--- config.mk ---
export PLATFORM = asap7
export DESIGN_NAME = cache_ctrl_fsm_p_flat
export DESIGN_NICKNAME = d
export VERILOG_FILES = /design/src/rtl/cache_ctrl_pkg.sv /design/src/rtl/cache_ctrl_fsm_p_if.sv /design/src/rtl/cache_xfer_seq.sv /design/src/rtl/cache_ctrl_fsm_p.sv /design/src/flat_wrapper.sv
export SDC_FILE = /design/constraint.sdc
export NUM_CORES = 1
export LEC_CHECK = 0
export ABC_AREA = 1
export BUFFER_PORTS_ARGS = -buffer_cell BUFx4_ASAP7_75t_R
export CAP_MARGIN = 20
export CORE_ASPECT_RATIO = 2
export CORE_MARGIN = 1
export CORE_UTILIZATION = 54
export CORNER = TC
export CTS_CLUSTER_SIZE = 10
export DETAILED_ROUTE_END_ITERATION = 10
export PLACE_DENSITY = 0.87
export SYNTH_ARGS = -nofsm -noshare
export SYNTH_HDL_FRONTEND = slang
export SYNTH_SLANG_ARGS = --single-unit
--- constraint.sdc ---
# times in ps, capacitances in fF
create_clock -name clk -period 429 [get_ports clk]
set_clock_uncertainty 15 [all_clocks]
set_input_delay 21.45 -clock clk [delete_from_list [all_inputs] [get_ports clk]]
set_output_delay 21.45 -clock clk [all_outputs]
set_load 5 [all_outputs]
--- src/rtl/cache_ctrl_pkg.sv ---
// Shared state encoding and address-field helpers for the parametrised
// direct-mapped write-back cache controller.
package cache_ctrl_pkg;

    typedef enum logic [2:0] {IDLE, COMP, EVICT, FILL, RETRY} state_e;

    function automatic int off_w(input int words);
        return $clog2(words) + 1;
    endfunction

    function automatic int tag_w(input int addr_w, input int index_w, input int words);
        return addr_w - index_w - off_w(words);
    endfunction

    // Returns a width-bit field starting at lsb; callers narrow the result.
    function automatic logic [31:0] addr_field(input logic [31:0] addr, input int lsb,
                                               input int width);
        return (addr >> lsb) & ((32'd1 << width) - 32'd1);
    endfunction

endpackage

--- src/rtl/cache_ctrl_fsm_p_if.sv ---
// CPU, cache-array and memory signals of the cache controller; master is the
// controller side, slave is the environment (CPU + cache + memory) side.
interface cache_ctrl_fsm_p_if
    import cache_ctrl_pkg::*;
#(
    parameter int ADDR_W  = 16,
    parameter int DATA_W  = 16,
    parameter int WORDS   = 4,
    parameter int INDEX_W = 8
) ();
    localparam int OFF_W = off_w(WORDS);
    localparam int TAG_W = tag_w(ADDR_W, INDEX_W, WORDS);

    logic [ADDR_W-1:0]  req_addr;
    logic [DATA_W-1:0]  req_data;
    logic               req_rd;
    logic               req_wr;
    logic [TAG_W-1:0]   c_tag_out;
    logic [DATA_W-1:0]  c_data_out;
    logic               c_hit;
    logic               c_valid;
    logic               c_dirty;
    logic               c_err;
    logic [DATA_W-1:0]  m_data_out;
    logic               m_stall;
    logic [WORDS-1:0]   m_busy;
    logic               m_err;
    logic               fc_enable;
    logic               fc_comp;
    logic               fc_write;
    logic               fc_valid_in;
    logic [TAG_W-1:0]   fc_tag_in;
    logic [INDEX_W-1:0] fc_index;
    logic [OFF_W-1:0]   fc_offset;
    logic [DATA_W-1:0]  fc_data_in;
    logic [ADDR_W-1:0]  fm_addr;
    logic [DATA_W-1:0]  fm_data_in;
    logic               fm_wr;
    logic               fm_rd;
    logic [DATA_W-1:0]  fs_data_out;
    logic               fs_done;
    logic               fs_stall;
    logic               fs_cachehit;
    logic               fs_err;

    modport master (
        input  req_addr, req_data, req_rd, req_wr,
        input  c_tag_out, c_data_out, c_hit, c_valid, c_dirty, c_err,
        input  m_data_out, m_stall, m_busy, m_err,
        output fc_enable, fc_comp, fc_write, fc_valid_in, fc_tag_in, fc_index, fc_offset,
        output fc_data_in, fm_addr, fm_data_in, fm_wr, fm_rd,
        output fs_data_out, fs_done, fs_stall, fs_cachehit, fs_err
    );

    modport slave (
        output req_addr, req_data, req_rd, req_wr,
        output c_tag_out, c_data_out, c_hit, c_valid, c_dirty, c_err,
        output m_data_out, m_stall, m_busy, m_err,
        input  fc_enable, fc_comp, fc_write, fc_valid_in, fc_tag_in, fc_index, fc_offset,
        input  fc_data_in, fm_addr, fm_data_in, fm_wr, fm_rd,
        input  fs_data_out, fs_done, fs_stall, fs_cachehit, fs_err
    );

endinterface

--- src/rtl/cache_xfer_seq.sv ---
// Line-transfer sequencer: per-word issue counter gated by stall/bank busy,
// a MEM_LAT-deep in-flight shift register and a return counter.
module cache_xfer_seq #(
    parameter int WORDS   = 4,
    parameter int MEM_LAT = 2
) (
    input  logic                     clk,
    input  logic                     rst,
    input  logic                     clr_i,
    input  logic                     issue_en_i,
    input  logic                     track_i,
    input  logic                     stall_i,
    input  logic [WORDS-1:0]         busy_i,
    output logic [$clog2(WORDS)-1:0] issue_idx_o,
    output logic                     issue_req_o,
    output logic                     last_issue_o,
    output logic [$clog2(WORDS)-1:0] ret_idx_o,
    output logic                     ret_valid_o,
    output logic                     last_ret_o
);
    localparam int IW = $clog2(WORDS);

    logic [IW:0]        issue_cnt_q, issue_cnt_d;
    logic [IW-1:0]      ret_cnt_q, ret_cnt_d;
    logic [MEM_LAT-1:0] flight_q, flight_d;
    logic               issue_acc;

    // The extra counter bit marks "all words issued" so issuing stops cleanly.
    assign issue_idx_o  = issue_cnt_q[IW-1:0];
    assign issue_req_o  = issue_en_i && (issue_cnt_q != (IW+1)'(WORDS));
    assign issue_acc    = issue_req_o && !stall_i && !busy_i[issue_idx_o];
    assign last_issue_o = issue_acc && (issue_idx_o == IW'(WORDS - 1));
    assign ret_idx_o    = ret_cnt_q;
    assign ret_valid_o  = flight_q[MEM_LAT-1];
    assign last_ret_o   = ret_valid_o && (ret_cnt_q == IW'(WORDS - 1));

    assign flight_d[0] = issue_acc && track_i;
    for (genvar gi = 1; gi < MEM_LAT; gi++) begin : g_flight
        assign flight_d[gi] = flight_q[gi-1];
    end

    always_comb begin
        issue_cnt_d = issue_cnt_q + (IW+1)'(issue_acc);
        ret_cnt_d   = ret_cnt_q + IW'(ret_valid_o);
    end

    always_ff @(posedge clk or negedge rst) begin
        if (!rst) begin
            issue_cnt_q <= '0;
            ret_cnt_q   <= '0;
            flight_q    <= '0;
        end else if (clr_i) begin
            issue_cnt_q <= '0;
            ret_cnt_q   <= '0;
            flight_q    <= '0;
        end else begin
            issue_cnt_q <= issue_cnt_d;
            ret_cnt_q   <= ret_cnt_d;
            flight_q    <= flight_d;
        end
    end

endmodule

--- src/rtl/cache_ctrl_fsm_p.sv ---
// Direct-mapped write-back / write-allocate cache controller: latches the
// request, compares, evicts a dirty line, refills it, then re-compares.
module cache_ctrl_fsm_p
    import cache_ctrl_pkg::*;
#(
    parameter int ADDR_W  = 16,
    parameter int DATA_W  = 16,
    parameter int WORDS   = 4,
    parameter int INDEX_W = 8,
    parameter int MEM_LAT = 2
) (
    input logic                clk,
    input logic                rst,
    cache_ctrl_fsm_p_if.master bus
);
    localparam int OFF_W = off_w(WORDS);
    localparam int TAG_W = tag_w(ADDR_W, INDEX_W, WORDS);
    localparam int IW    = $clog2(WORDS);

    state_e             state_q, state_d;
    logic [ADDR_W-1:0]  addr_q, addr_d, cur_addr;
    logic [DATA_W-1:0]  data_q, data_d, result_q, result_d, cur_data;
    logic               op_wr_q, op_wr_d, err_q, err_d, cur_wr;
    logic [TAG_W-1:0]   cur_tag;
    logic [INDEX_W-1:0] cur_idx;
    logic [OFF_W-1:0]   cur_off;
    logic               seq_clr, seq_issue_en, seq_track, cmp_drive, hit;
    logic [IW-1:0]      issue_idx, ret_idx;
    logic               issue_req, last_issue, ret_valid, last_ret;

    // In IDLE the compare is driven straight from the CPU inputs, afterwards from the latch.
    assign cur_addr = (state_q == IDLE) ? bus.req_addr : addr_q;
    assign cur_data = (state_q == IDLE) ? bus.req_data : data_q;
    assign cur_wr   = (state_q == IDLE) ? bus.req_wr : op_wr_q;
    assign cur_off  = OFF_W'(addr_field(32'(cur_addr), 0, OFF_W));
    assign cur_idx  = INDEX_W'(addr_field(32'(cur_addr), OFF_W, INDEX_W));
    assign cur_tag  = TAG_W'(addr_field(32'(cur_addr), OFF_W + INDEX_W, TAG_W));
    assign hit      = bus.c_hit && bus.c_valid;

    cache_xfer_seq #(.WORDS(WORDS), .MEM_LAT(MEM_LAT)) u_seq (
        .clk          (clk),
        .rst          (rst),
        .clr_i        (seq_clr),
        .issue_en_i   (seq_issue_en),
        .track_i      (seq_track),
        .stall_i      (bus.m_stall),
        .busy_i       (bus.m_busy),
        .issue_idx_o  (issue_idx),
        .issue_req_o  (issue_req),
        .last_issue_o (last_issue),
        .ret_idx_o    (ret_idx),
        .ret_valid_o  (ret_valid),
        .last_ret_o   (last_ret)
    );

    always_ff @(posedge clk or negedge rst) begin
        if (!rst) begin
            state_q  <= IDLE;
            addr_q   <= '0;
            data_q   <= '0;
            op_wr_q  <= 1'b0;
            err_q    <= 1'b0;
            result_q <= '0;
        end else begin
            state_q  <= state_d;
            addr_q   <= addr_d;
            data_q   <= data_d;
            op_wr_q  <= op_wr_d;
            err_q    <= err_d;
            result_q <= result_d;
        end
    end

    always_comb begin
        state_d         = state_q;
        addr_d          = addr_q;
        data_d          = data_q;
        op_wr_d         = op_wr_q;
        err_d           = err_q;
        result_d        = result_q;
        seq_clr         = 1'b0;
        seq_issue_en    = 1'b0;
        seq_track       = 1'b0;
        cmp_drive       = 1'b0;
        bus.fc_enable   = 1'b0;
        bus.fc_comp     = 1'b0;
        bus.fc_write    = 1'b0;
        bus.fc_valid_in = 1'b1;
        bus.fc_tag_in   = '0;
        bus.fc_index    = '0;
        bus.fc_offset   = '0;
        bus.fc_data_in  = '0;
        bus.fm_addr     = '0;
        bus.fm_data_in  = '0;
        bus.fm_wr       = 1'b0;
        bus.fm_rd       = 1'b0;
        bus.fs_data_out = '0;
        bus.fs_done     = 1'b0;
        bus.fs_stall    = 1'b0;
        bus.fs_cachehit = 1'b0;
        bus.fs_err      = 1'b0;
        // Gating on rst keeps outputs at default while reset is held, even with requests present.
        if (rst) begin
            if (state_q != IDLE) begin
                bus.fs_stall = 1'b1;
                err_d        = err_q | bus.c_err | bus.m_err;
            end
            case (state_q)
                IDLE: begin
                    err_d   = 1'b0;
                    seq_clr = 1'b1;
                    if (bus.req_rd ^ bus.req_wr) begin
                        addr_d       = bus.req_addr;
                        data_d       = bus.req_data;
                        op_wr_d      = bus.req_wr;
                        cmp_drive    = 1'b1;
                        bus.fs_stall = 1'b1;
                        state_d      = COMP;
                    end else if (bus.req_rd && bus.req_wr) begin
                        bus.fs_err = 1'b1;
                    end
                end
                COMP: begin
                    seq_clr   = 1'b1;
                    cmp_drive = 1'b1;
                    if (hit) begin
                        bus.fs_done     = 1'b1;
                        bus.fs_cachehit = 1'b1;
                        bus.fs_err      = err_d;
                        bus.fs_data_out = op_wr_q ? data_q : bus.c_data_out;
                        state_d         = IDLE;
                    end else if (bus.c_valid && bus.c_dirty) begin
                        state_d = EVICT;
                    end else begin
                        state_d = FILL;
                    end
                end
                EVICT: begin
                    seq_issue_en   = 1'b1;
                    bus.fc_enable  = 1'b1;
                    bus.fc_index   = cur_idx;
                    bus.fc_offset  = {issue_idx, 1'b0};
                    bus.fm_wr      = issue_req;
                    bus.fm_addr    = {bus.c_tag_out, cur_idx, issue_idx, 1'b0};
                    bus.fm_data_in = bus.c_data_out;
                    if (last_issue) begin
                        seq_clr = 1'b1;
                        state_d = FILL;
                    end
                end
                FILL: begin
                    seq_issue_en = 1'b1;
                    seq_track    = 1'b1;
                    bus.fm_rd    = issue_req;
                    bus.fm_addr  = {cur_tag, cur_idx, issue_idx, 1'b0};
                    if (ret_valid) begin
                        bus.fc_enable  = 1'b1;
                        bus.fc_write   = 1'b1;
                        bus.fc_tag_in  = cur_tag;
                        bus.fc_index   = cur_idx;
                        bus.fc_offset  = {ret_idx, 1'b0};
                        bus.fc_data_in = bus.m_data_out;
                        if (ret_idx == cur_off[OFF_W-1:1]) begin
                            result_d = bus.m_data_out;
                        end
                    end
                    if (last_ret) begin
                        state_d = RETRY;
                    end
                end
                RETRY: begin
                    cmp_drive       = 1'b1;
                    bus.fs_done     = 1'b1;
                    bus.fs_err      = err_d | !hit;
                    bus.fs_data_out = op_wr_q ? data_q : result_q;
                    state_d         = IDLE;
                end
                default: state_d = IDLE;
            endcase
            if (cmp_drive) begin
                bus.fc_enable  = 1'b1;
                bus.fc_comp    = 1'b1;
                bus.fc_write   = cur_wr;
                bus.fc_tag_in  = cur_tag;
                bus.fc_index   = cur_idx;
                bus.fc_offset  = cur_off;
                bus.fc_data_in = cur_data;
            end
        end
    end

endmodule

--- src/flat_wrapper.sv ---
// flat-port wrapper written by rule: the top's interface ports become plain ports
module cache_ctrl_fsm_p_flat import cache_ctrl_pkg::*;
#(
    parameter int ADDR_W  = 16,
    parameter int DATA_W  = 16,
    parameter int WORDS   = 4,
    parameter int INDEX_W = 8,
    parameter int MEM_LAT = 2
)
  (clk, rst, bus_req_addr, bus_req_data, bus_req_rd, bus_req_wr, bus_c_tag_out, bus_c_data_out, bus_c_hit, bus_c_valid, bus_c_dirty, bus_c_err, bus_m_data_out, bus_m_stall, bus_m_busy, bus_m_err, bus_fc_enable, bus_fc_comp, bus_fc_write, bus_fc_valid_in, bus_fc_tag_in, bus_fc_index, bus_fc_offset, bus_fc_data_in, bus_fm_addr, bus_fm_data_in, bus_fm_wr, bus_fm_rd, bus_fs_data_out, bus_fs_done, bus_fs_stall, bus_fs_cachehit, bus_fs_err);
  cache_ctrl_fsm_p_if #(.ADDR_W(ADDR_W), .DATA_W(DATA_W), .WORDS(WORDS), .INDEX_W(INDEX_W)) bus_i ();
  input logic clk;
  input logic rst;
  input wire logic [$bits(bus_i.req_addr)-1:0] bus_req_addr;
  input wire logic [$bits(bus_i.req_data)-1:0] bus_req_data;
  input wire logic [$bits(bus_i.req_rd)-1:0] bus_req_rd;
  input wire logic [$bits(bus_i.req_wr)-1:0] bus_req_wr;
  input wire logic [$bits(bus_i.c_tag_out)-1:0] bus_c_tag_out;
  input wire logic [$bits(bus_i.c_data_out)-1:0] bus_c_data_out;
  input wire logic [$bits(bus_i.c_hit)-1:0] bus_c_hit;
  input wire logic [$bits(bus_i.c_valid)-1:0] bus_c_valid;
  input wire logic [$bits(bus_i.c_dirty)-1:0] bus_c_dirty;
  input wire logic [$bits(bus_i.c_err)-1:0] bus_c_err;
  input wire logic [$bits(bus_i.m_data_out)-1:0] bus_m_data_out;
  input wire logic [$bits(bus_i.m_stall)-1:0] bus_m_stall;
  input wire logic [$bits(bus_i.m_busy)-1:0] bus_m_busy;
  input wire logic [$bits(bus_i.m_err)-1:0] bus_m_err;
  output wire logic [$bits(bus_i.fc_enable)-1:0] bus_fc_enable;
  output wire logic [$bits(bus_i.fc_comp)-1:0] bus_fc_comp;
  output wire logic [$bits(bus_i.fc_write)-1:0] bus_fc_write;
  output wire logic [$bits(bus_i.fc_valid_in)-1:0] bus_fc_valid_in;
  output wire logic [$bits(bus_i.fc_tag_in)-1:0] bus_fc_tag_in;
  output wire logic [$bits(bus_i.fc_index)-1:0] bus_fc_index;
  output wire logic [$bits(bus_i.fc_offset)-1:0] bus_fc_offset;
  output wire logic [$bits(bus_i.fc_data_in)-1:0] bus_fc_data_in;
  output wire logic [$bits(bus_i.fm_addr)-1:0] bus_fm_addr;
  output wire logic [$bits(bus_i.fm_data_in)-1:0] bus_fm_data_in;
  output wire logic [$bits(bus_i.fm_wr)-1:0] bus_fm_wr;
  output wire logic [$bits(bus_i.fm_rd)-1:0] bus_fm_rd;
  output wire logic [$bits(bus_i.fs_data_out)-1:0] bus_fs_data_out;
  output wire logic [$bits(bus_i.fs_done)-1:0] bus_fs_done;
  output wire logic [$bits(bus_i.fs_stall)-1:0] bus_fs_stall;
  output wire logic [$bits(bus_i.fs_cachehit)-1:0] bus_fs_cachehit;
  output wire logic [$bits(bus_i.fs_err)-1:0] bus_fs_err;
  assign bus_i.req_addr = bus_req_addr;
  assign bus_i.req_data = bus_req_data;
  assign bus_i.req_rd = bus_req_rd;
  assign bus_i.req_wr = bus_req_wr;
  assign bus_i.c_tag_out = bus_c_tag_out;
  assign bus_i.c_data_out = bus_c_data_out;
  assign bus_i.c_hit = bus_c_hit;
  assign bus_i.c_valid = bus_c_valid;
  assign bus_i.c_dirty = bus_c_dirty;
  assign bus_i.c_err = bus_c_err;
  assign bus_i.m_data_out = bus_m_data_out;
  assign bus_i.m_stall = bus_m_stall;
  assign bus_i.m_busy = bus_m_busy;
  assign bus_i.m_err = bus_m_err;
  assign bus_fc_enable = bus_i.fc_enable;
  assign bus_fc_comp = bus_i.fc_comp;
  assign bus_fc_write = bus_i.fc_write;
  assign bus_fc_valid_in = bus_i.fc_valid_in;
  assign bus_fc_tag_in = bus_i.fc_tag_in;
  assign bus_fc_index = bus_i.fc_index;
  assign bus_fc_offset = bus_i.fc_offset;
  assign bus_fc_data_in = bus_i.fc_data_in;
  assign bus_fm_addr = bus_i.fm_addr;
  assign bus_fm_data_in = bus_i.fm_data_in;
  assign bus_fm_wr = bus_i.fm_wr;
  assign bus_fm_rd = bus_i.fm_rd;
  assign bus_fs_data_out = bus_i.fs_data_out;
  assign bus_fs_done = bus_i.fs_done;
  assign bus_fs_stall = bus_i.fs_stall;
  assign bus_fs_cachehit = bus_i.fs_cachehit;
  assign bus_fs_err = bus_i.fs_err;
  cache_ctrl_fsm_p #(.ADDR_W(ADDR_W), .DATA_W(DATA_W), .WORDS(WORDS), .INDEX_W(INDEX_W), .MEM_LAT(MEM_LAT)) u_core (.clk(clk), .rst(rst), .bus(bus_i));
endmodule
==> out/metrics.json, run 1 <==
{
  "logic_synthesis": {
    "synth-xor-area-share": 0.0131,
    "syn_area_um2": 73.3,
    "synth_simple_gate_area_share": 0.285,
    "postSynthRegisterBits": 60,
    "synthesized_area_fraction_occupied_by_ao_oa_aoi_and_oai_cells": 0.289,
    "synthArstFlopShare": 1.00,
    "synth_cells": 602,
    "post_synth.cell_area_avg_um2": 0.122,
    "combinational_family_with_the_most_area_after_synthesis": "compound AO/OA/AOI/OAI gates",
    "fraction_of_the_mapped_netlist_area_in_adder_cells": 0,
    "synth.lib_cells_used.distinct": 33,
    "postSynth.topFlopCell": "DFFASRHQNx1_ASAP7_75t_R",
    "ys.warnings.count": 1,
    "yosysSeqAreaShare": 0.310
  },
  "setup_path": {
    "arrival_ps": 380,
    "critical_path_top_delay_cell": "DFFASRHQNx1_ASAP7_75t_R",
    "timing.critical_path.buf_inv": 4,
    "rrSetupSlack_ps": 70,
    "timing.critical_path.required_ps": 393,
    "timing.critical_path.max_delay_family": "buffers and inverters",
    "critPathCaptureType": "primary output",
    "cell_chain_of_the_critical_path": "BUFx6f -> BUFx3 -> NAND2x2 -> NOR2x1 -> INVx1 -> OA21x2 -> AOI21x1 -> BUFx4",
    "worst-path-max-fanout": 10,
    "crit_path_max_incr_delay_ps": 63,
    "timing.critical_path.from_type": "flop",
    "critPathKind": "flop to primary output"
  },
  "clock_tree": {
    "tritoncts.num_buffers": 9,
    "clock_tree_root_driver_cell": "BUFx4_ASAP7_75t_R",
    "clkSlewWorstSetupHoldPaths_ps": 21,
    "cts-root-to-sink-buffers": 2,
    "clk_latency_ps": 62,
    "cts_tree": "done",
    "clkSinkCount": 60,
    "ctsHtreeMaxLevel": 3
  },
  "place": {
    "port_buffers": 170,
    "place_congestion": 0.579,
    "dpl.hpwl_mm": 1.51,
    "place_ws_ps": 33.6,
    "place_area_um2": 94.3
  },
  "layout": {
    "layout.filler_cells": 627,
    "syn_to_final_growth_pct": 40.3,
    "fin_util": 0.773,
    "most-common-layout-cells": "179 x BUFx4_ASAP7_75t_R, 93 x NOR2x1_ASAP7_75t_R, 85 x BUFx2_ASAP7_75t_R, 72 x INVx1_ASAP7_75t_R, 67 x AO21x1_ASAP7_75t_R",
    "multi_input_comb_area_um2": 43.0,
    "final_cell_area_um2": 103,
    "insertedDiodeCount": 0,
    "combined_flip_flop_and_latch_cell_area_um2": 22.7,
    "finalNetCount": 984,
    "most_frequent_standard_cell_in_the_layout_excluding_fill_and_tap_cells": "BUFx4_ASAP7_75t_R",
    "fraction_of_final_layout_cells_with_drive_strength_greater_than_1": 0.382
  },
  "sta": {
    "period_minus_slack_ps": 417,
    "final.setup.worst_slack_ps": 12.3,
    "worst_slew_margin_rel": 0.515,
    "rsz0062_at_grt": "no",
    "hold_slack_ps": 3.19,
    "setup_tns_ps": 0,
    "setup_viol": 0,
    "finalMaxSlewViolations": 0,
    "tightestPinTransition_ps": 155,
    "timing.final.hold_violations": 0,
    "max_freq_mhz": 2400,
    "timing.final.crit_share": 0.971
  },
  "floorplan": {
    "floorplan.die.height_um": 18.5,
    "ioPinCount": 173,
    "floorplan.rows": 60,
    "die-width_um": 10.2,
    "die-area_um2": 189,
    "design.core.area_um2": 133,
    "floorplan.initialDensity": 0.551
  },
  "route": {
    "first_pass_iters": 4,
    "routed-via-count": 6687,
    "antenna_left": 0,
    "finalWirelength_mm": 2.01,
    "drc_markers": 0,
    "routed_wire_length_per_instance_um": 1.96,
    "route.detailed.vias_per_inst": 6.52,
    "detail_route.iter0.violations": 185
  },
  "status": {
    "run_status": "completed"
  },
  "run": {
    "max-cap-violations": 0
  },
  "power": {
    "power_density_mw_per_mm2": 12800,
    "leakage_nw": 85.9,
    "worst_ir_drop_vdd_v": 0.00432
  },
  "global_route": {
    "grt_first_pass_wirelength_mm": 3.17,
    "first_global_vias": 6637,
    "pin_count_of_the_biggest_net_entering_global_routing": 53,
    "global_route.overflow_total": 0,
    "grt_use_total": 0.132
  },
  "worst_hold_path": {
    "hold_class": "input pin to flop"
  }
}
report_power, final:
group	internal (W)	total (W)	leakage, nW	switching, W
Combinational	0.000363	0.000934	73.7	0.000571
Sequential	0.000207	0.000245	9.76	0.0000383
Clock	0.0000766	0.000138	2.41	0.0000615
path summary, 6_finish.rpt:
check                                                endpoint  cells past startpoint                               start
hold reg to reg            u_core.u_seq.flight_q[1]$_DFF_PN0_                      1  u_core.u_seq.flight_q[0]$_DFF_PN0_
hold / removal                       u_core.err_q$_DFFE_PN0P_                      5                           bus_m_err
setup reg to reg               u_core.result_q[1]$_DFFE_PN0P_                      9       u_core.state_q[2]$_DFFE_PN0P_
min in group asynchronous        u_core.addr_q[1]$_DFFE_PN0P_                      3                                 rst
setup / recovery                              bus_fc_index[5]                      8       u_core.state_q[2]$_DFFE_PN0P_
max in group asynchronous        u_core.addr_q[4]$_DFFE_PN0P_                      3                                 rst
worst reg2reg max path: stages, from the launching register on:
cell,delay [ps]
DFFASRHQNx1_ASAP7_75t_R,63
BUFx6f_ASAP7_75t_R,28
NAND2x2_ASAP7_75t_R,24
NOR2x2_ASAP7_75t_R,29
NOR2x2_ASAP7_75t_R,19
OAI21x1_ASAP7_75t_R,16
NAND2x2_ASAP7_75t_R,64
INVx4_ASAP7_75t_R,54
OAI21x1_ASAP7_75t_R,28
NAND2x1_ASAP7_75t_R,13
layout make-up:
cell class / instances / share of cell area
clock inverters: 2 / 0.00156
tie cells: 62 / 0.0264
multi-input cells: 416 / 0.418
flip-flops and latches: 60 / 0.221
clock buffers: 14 / 0.0170
inverters: 79 / 0.0353
repair buffers: 273 / 0.246
well taps: 120 / 0.0340
layer usage:
| layer | up-vias | track usage | wire (um) |
|---|---|---|---|
| M2 | 3518 | 0.229 | 515 |
| M1 | 2546 | - | - |
| M7 | - | 0 | 0 |
| M4 | 119 | 0.0302 | 217 |
| M3 | 504 | 0.319 | 1160 |
| M6 | 0 | 0 | 0 |
| M5 | 0 | 0.0533 | 119 |
sequential cells by signal (all words and copies together) (netlist names):
name,cells
u_core.u_seq.flight_q,2
u_core.u_seq.ret_idx_o,2
u_core.addr_q,16
u_core.u_seq.issue_cnt_q,3
u_core.result_q,16
u_core.data_q,16
u_core.op_wr_q,1
u_core.err_q,1
u_core.state_q,3
Yosys cell counts (2+ instances only):
| cell | n | area (um^2) |
|---|---|---|
| NAND3x1_ASAP7_75t_R | 21 | 3.37 |
| AO21x1_ASAP7_75t_R | 67 | 5.86 |
| INVx1_ASAP7_75t_R | 74 | 3.24 |
| BUFx2_ASAP7_75t_R | 34 | 2.48 |
| OR3x1_ASAP7_75t_R | 2 | 0.175 |
| NOR2x2_ASAP7_75t_R | 2 | 0.292 |
| DFFASRHQNx1_ASAP7_75t_R | 60 | 22.7 |
| NAND2x1_ASAP7_75t_R | 49 | 4.29 |
| OR2x2_ASAP7_75t_R | 3 | 0.262 |
| AND3x1_ASAP7_75t_R | 20 | 1.75 |
| INVx2_ASAP7_75t_R | 2 | 0.117 |
| INVx3_ASAP7_75t_R | 2 | 0.146 |
| AOI21x1_ASAP7_75t_R | 31 | 3.62 |
| BUFx4f_ASAP7_75t_R | 2 | 0.233 |
| OA21x2_ASAP7_75t_R | 27 | 2.76 |
| NAND2x2_ASAP7_75t_R | 4 | 0.583 |
| NOR3x1_ASAP7_75t_R | 6 | 0.962 |
| XOR2x2_ASAP7_75t_R | 5 | 0.802 |
| BUFx3_ASAP7_75t_R | 3 | 0.262 |
| OAI21x1_ASAP7_75t_R | 36 | 4.20 |
| AO22x1_ASAP7_75t_R | 4 | 0.525 |
| BUFx6f_ASAP7_75t_R | 6 | 0.875 |
| NOR2x1_ASAP7_75t_R | 93 | 8.14 |
| AO32x1_ASAP7_75t_R | 35 | 4.08 |
| AND2x2_ASAP7_75t_R | 6 | 0.525 |
repair_timing:
item | 4_1_cts | 5_1_grt
endpoints found under the setup margin | 32 | 9
hold endpoints to repair | 64 | 0
hold buffers | 84 | 0
pin swaps | 0 | 0
gates resized for setup | 2 | 1
setup buffers | 4 | 0
per-stage QoR:
step	power, W	std cells
finish	0.00132	1026
CTS	0.00131	1026
global placement	0.00114	922
floorplan	0.000962	662
detailed placement	0.00115	922
global route	0.00136	1026
cell families (layout without fill, tap and decap cells):
family,count (synthesis),count (layout)
and+or+nand+nor,209,209
buffers and inverters,124,368
DFF,60,60
other,2,62
xor gates and xnor gates,6,6
AOI/OAI and AO/OA,201,201
No activity file was read; power rests on OpenSTA's default activity.
==> run 2, diff against run 1 <==
CELL_PAD_IN_SITES_DETAIL_PLACEMENT = 0   (was unset)
CELL_PAD_IN_SITES_GLOBAL_PLACEMENT = 1   (was unset)
CORE_UTILIZATION = 35   (was 54)
PLACE_DENSITY = 0.77   (was 0.87)
==> out/metrics.json, run 2 (same netlist as run 1, synthesis figures left out) <==
{
  "setup_path": {
    "timing.critical_path.required_ps": 393,
    "rrSetupSlack_ps": 47,
    "crit_path_max_incr_delay_ps": 73,
    "critPathKind": "flop to primary output",
    "cell_chain_of_the_critical_path": "INVx3 -> OR3x1 -> NOR2x1 -> NOR2x1 -> INVx1 -> AO21x1 -> BUFx4",
    "critical_path_top_delay_cell": "DFFASRHQNx1_ASAP7_75t_R",
    "critPathCaptureType": "primary output",
    "arrival_ps": 373,
    "worst-path-max-fanout": 16,
    "timing.critical_path.from_type": "flop",
    "cpMostUsedCell": "NOR2x1_ASAP7_75t_R"
  },
  "floorplan": {
    "die-area_um2": 275,
    "floorplan.initialDensity": 0.355,
    "floorplan.rows": 75,
    "die-width_um": 12.2,
    "floorplan.die.height_um": 22.5,
    "ioPinCount": 173,
    "design.core.area_um2": 207
  },
  "layout": {
    "combined_flip_flop_and_latch_cell_area_um2": 22.7,
    "most_frequent_standard_cell_in_the_layout_excluding_fill_and_tap_cells": "BUFx4_ASAP7_75t_R",
    "fraction_of_final_layout_cells_with_drive_strength_greater_than_1": 0.382,
    "multi_input_comb_area_um2": 43.2,
    "syn_to_final_growth_pct": 41.6,
    "reg.largest.list": "u_core.addr_q x16, u_core.data_q x16, u_core.result_q x16",
    "insertedDiodeCount": 0,
    "layout.filler_cells": 1191,
    "most-common-layout-cells": "179 x BUFx4_ASAP7_75t_R, 93 x NOR2x1_ASAP7_75t_R, 86 x BUFx2_ASAP7_75t_R, 73 x INVx1_ASAP7_75t_R, 67 x AO21x1_ASAP7_75t_R",
    "finalNetCount": 985,
    "final_cell_area_um2": 104
  },
  "sta": {
    "tightestPinTransition_ps": 192,
    "timing.final.hold_violations": 0,
    "final.setup.worst_slack_ps": 19.1,
    "setup_viol": 0,
    "worst_slew_margin_rel": 0.401,
    "period_minus_slack_ps": 410,
    "rsz0062_at_grt": "no",
    "hold_slack_ps": 2.03,
    "setup_tns_ps": 0,
    "finalMaxSlewViolations": 0,
    "max_freq_mhz": 2440,
    "timing.final.crit_share": 0.956
  },
  "route": {
    "drc_markers": 0,
    "routed_wire_length_per_instance_um": 2.02,
    "m3RoutedLength_mm": 1.23,
    "routed-wl-m4_um": 149,
    "antenna_left": 0,
    "wl_m2_um": 674,
    "route.detailed.vias_per_inst": 6.24,
    "first_pass_iters": 4,
    "detail_route.iter0.violations": 111,
    "routed-via-count": 6585,
    "finalWirelength_mm": 2.14
  },
  "worst_hold_path": {
    "hold_class": "input pin to flop"
  },
  "run": {
    "max-cap-violations": 0
  },
  "place": {
    "place_congestion": 0.570,
    "place_ws_ps": 11.1,
    "dpl.hpwl_mm": 1.69,
    "port_buffers": 170,
    "place_area_um2": 95.0
  },
  "power": {
    "power.total_w": 0.00131,
    "power_density_mw_per_mm2": 12600,
    "worst_ir_drop_vdd_v": 0.00410,
    "leakage_nw": 85.8
  },
  "global_route": {
    "grt_use_total": 0.0941,
    "global_route.overflow_total": 0,
    "pin_count_of_the_biggest_net_entering_global_routing": 110,
    "grt_first_pass_wirelength_mm": 3.29,
    "first_global_vias": 6429
  },
  "clock_tree": {
    "cts_tree": "done",
    "cts-root-to-sink-buffers": 2,
    "tritoncts.num_buffers": 9,
    "clkSinkCount": 60,
    "ctsHtreeMaxLevel": 3,
    "clock_tree_root_driver_cell": "BUFx4_ASAP7_75t_R",
    "clk_latency_ps": 61,
    "clkSlewWorstSetupHoldPaths_ps": 21
  },
  "status": {
    "run_status": "completed"
  }
}
==> run 2: metrics by stage <==
| step | util | cells |
|---|---|---|
| floorplan | - | 662 |
| global placement | 0.460 | 950 |
| detailed placement | 0.460 | 950 |
| CTS | 0.500 | 1052 |
| global route | 0.502 | 1055 |
| finish | 0.502 | 1055 |
==> run 2: final timing paths <==
path                       cells past startpoint                                from                                  to
max                                            7       u_core.state_q[0]$_DFFE_PN0P_                          bus_fs_err
min                                            4                          bus_req_wr          u_core.op_wr_q$_DFFE_PN0P_
max reg2reg                                    7       u_core.state_q[2]$_DFFE_PN0P_       u_core.addr_q[12]$_DFFE_PN0P_
min reg2reg                                    1  u_core.u_seq.flight_q[0]$_DFF_PN0_  u_core.u_seq.flight_q[1]$_DFF_PN0_
max in group asynchronous                      5                                 rst        u_core.data_q[8]$_DFFE_PN0P_
min in group asynchronous                      5                                 rst       u_core.state_q[0]$_DFFE_PN0P_
==> run 2: area by class of cell <==
type | count | area share
tie | 62 | 0.0261
sequential | 60 | 0.219
inverter | 79 | 0.0350
clock inverter | 1 | 0.000703
clock buffer | 13 | 0.0149
multi-input combinational | 416 | 0.416
tap | 150 | 0.0422
timing repair buffer | 274 | 0.245
==> run 2: critical path: cells and delay by family, from the launching register on <==
kind | cells | cell delay [ps]
buffers and inverters | 3 | 75
and+or+nand+nor | 3 | 141
AOI/OAI and AO/OA | 1 | 19
DFF | 1 | 73
==> run 2: metal layers <==
layer,vias up,share of wire,track usage
M3,368,0.57,0.226
M4,99,0.070,0.0235
M6,0,0,0
M2,3573,0.32,0.171
M1,2545,-,-
M7,-,0,0
M5,0,0.039,0.0290
==> run 2: what timing repair did <==
item / in CTS / in global routing
resized for setup: 4 / 3
endpoints found under the hold margin: 51 / 0
setup buffers: 3 / 3
hold buffers: 85 / 0
endpoints found under the setup margin: 38 / 31
cloned: 0 / 0
pin swaps: 0 / 0
==> run 2: power by group <==
part | total, W | switching (W) | internal (W) | leakage [nW]
Clock | 0.000125 | 0.0000589 | 0.0000660 | 2.00
Sequential | 0.000247 | 0.0000397 | 0.000207 | 9.76
Combinational | 0.000941 | 0.000573 | 0.000368 | 74.1
Total | 0.00131 | 0.000672 | 0.000641 | 85.8
==> run 3, diff against run 2 <==
CORE_ASPECT_RATIO = 1.25   (was 2)
==> out/metrics.json, run 3 (same netlist as run 1, synthesis figures left out) <==
{
  "setup_path": {
    "timing.critical_path.required_ps": 393,
    "critPathCaptureType": "primary output",
    "arrival_ps": 382,
    "worst-path-max-fanout": 31,
    "timing.critical_path.from_type": "flop",
    "critPathKind": "flop to primary output"
  },
  "layout": {
    "fraction_of_final_layout_cells_with_drive_strength_greater_than_1": 0.384,
    "final_cell_area_um2": 103,
    "multi_input_comb_area_um2": 43.3,
    "combined_flip_flop_and_latch_cell_area_um2": 22.7,
    "most-common-layout-cells": "180 x BUFx4_ASAP7_75t_R, 91 x NOR2x1_ASAP7_75t_R, 86 x BUFx2_ASAP7_75t_R, 73 x INVx1_ASAP7_75t_R, 67 x AO21x1_ASAP7_75t_R",
    "layout.filler_cells": 1127,
    "fin_util": 0.500,
    "insertedDiodeCount": 0,
    "most_frequent_standard_cell_in_the_layout_excluding_fill_and_tap_cells": "BUFx4_ASAP7_75t_R",
    "reg.largest.list": "u_core.addr_q x16, u_core.data_q x16, u_core.result_q x16",
    "finalNetCount": 986,
    "syn_to_final_growth_pct": 40.3
  },
  "global_route": {
    "pin_count_of_the_biggest_net_entering_global_routing": 75,
    "global_route.overflow_total": 0,
    "grt_first_pass_wirelength_mm": 3.14,
    "first_global_vias": 6294,
    "grt_use_total": 0.0894
  },
  "sta": {
    "period_minus_slack_ps": 418,
    "finalMaxSlewViolations": 0,
    "setup_viol": 0,
    "setup_tns_ps": 0,
    "hold_slack_ps": 3.82,
    "timing.final.hold_violations": 0,
    "tightestPinTransition_ps": 173,
    "timing.final.crit_share": 0.975,
    "worst_slew_margin_rel": 0.459,
    "max_freq_mhz": 2390
  },
  "clock_tree": {
    "cts-root-to-sink-buffers": 2,
    "clkSlewWorstSetupHoldPaths_ps": 20,
    "clkSinkCount": 60,
    "clk_latency_ps": 61,
    "cts_tree": "done",
    "clock_tree_root_driver_cell": "BUFx4_ASAP7_75t_R",
    "tritoncts.num_buffers": 9,
    "ctsHtreeMaxLevel": 3
  },
  "place": {
    "place_congestion": 0.556,
    "place_area_um2": 94.2,
    "port_buffers": 170,
    "dpl.hpwl_mm": 1.55
  },
  "power": {
    "leakage_nw": 85.8,
    "worst_ir_drop_vdd_v": 0.00376,
    "power_density_mw_per_mm2": 12700
  },
  "run": {
    "max-cap-violations": 0
  },
  "floorplan": {
    "floorplan.die.height_um": 18.2,
    "die-area_um2": 272,
    "design.core.area_um2": 206,
    "floorplan.rows": 59,
    "floorplan.initialDensity": 0.357,
    "ioPinCount": 173,
    "die-width_um": 14.9
  },
  "route": {
    "route.detailed.vias_per_inst": 6.49,
    "antenna_left": 0,
    "routed-via-count": 6642,
    "finalWirelength_mm": 2.02,
    "routed_wire_length_per_instance_um": 1.97,
    "drc_markers": 0,
    "detail_route.iter0.violations": 129,
    "first_pass_iters": 4
  },
  "status": {
    "run_status": "completed"
  },
  "worst_hold_path": {
    "hold_class": "input pin to flop"
  }
}
## run 3: changes by cell type in the layout (fill, tap and decap cells not counted), moves of 2 or more
cell / before / now
BUFx3_ASAP7_75t_R: 14 / 17
BUFx6f_ASAP7_75t_R: 4 / 2
NOR2x1_ASAP7_75t_R: 93 / 91
NOR2x2_ASAP7_75t_R: 2 / 4
## run 3: area by class of cell
class,instances,share of cell area
well taps,118,0.0335
repair buffers,275,0.247
tie cells,62,0.0264
clock inverters,1,0.000709
clock buffers,13,0.0150
inverters,79,0.0353
flip-flops and latches,60,0.221
multi-input cells,416,0.421
## run 3: power breakdown
| part | leakage [nW] | switching, W | total (W) | internal (W) |
|---|---|---|---|---|
| registers | 9.76 | 0.0000402 | 0.000247 | 0.000207 |
| clock network | 2.00 | 0.0000582 | 0.000124 | 0.0000660 |
| logic | 74.0 | 0.000565 | 0.000930 | 0.000365 |
## run 3: repair_timing
| item | in CTS | in global routing |
|---|---|---|
| hold endpoints to repair | 111 | 0 |
| hold buffers | 85 | 0 |
| setup buffers | 3 | 3 |
| pin swaps | 0 | 2 |
| gates resized for setup | 1 | 6 |
| endpoints found under the setup margin | 39 | 38 |
## run 3: worst paths after layout
kind,startpoint,end,slack (ps),cells past startpoint
min in group asynchronous,rst,u_core.err_q$_DFFE_PN0P_,14,4
setup reg to reg,u_core.state_q[1]$_DFFE_PN0P_,u_core.addr_q[7]$_DFFE_PN0P_,61,6
setup / recovery,u_core.state_q[1]$_DFFE_PN0P_,bus_fc_data_in[15],11,7
max in group asynchronous,rst,u_core.data_q[7]$_DFFE_PN0P_,318,5
hold reg to reg,u_core.u_seq.flight_q[0]$_DFF_PN0_,u_core.u_seq.flight_q[1]$_DFF_PN0_,38,1
hold / removal,bus_m_err,u_core.err_q$_DFFE_PN0P_,4,5
## run 3: worst max-delay path: stages (launching register included)
cell and delay (ps):
DFFASRHQNx1_ASAP7_75t_R 84, NAND2x2_ASAP7_75t_R 32, NOR2x2_ASAP7_75t_R 23, BUFx4_ASAP7_75t_R 58, AND2x2_ASAP7_75t_R 39, AO21x1_ASAP7_75t_R 23, AO21x1_ASAP7_75t_R 24, BUFx4_ASAP7_75t_R 32
## run 3: metal layers
metal / up-vias / global-route usage / wire (um)
M1: 2547 / - / -
M2: 3617 / 0.199 / 775
M3: 388 / 0.189 / 1010
M4: 90 / 0.0216 / 161
M5: 0 / 0.0247 / 73
M6: 0 / 0 / 0
M7: - / 0 / 0
## run 3: per-stage QoR
stage	worst slack, ps	cells	power (W)
6_report	10.7	1024	0.00130
5_1_grt	-1.54	1024	0.00135
4_1_cts	-0.0938	1021	0.00130
3_5_place_dp	33.3	919	0.00115
3_3_place_gp	41.6	919	0.00115
2_1_floorplan	107	662	0.000962
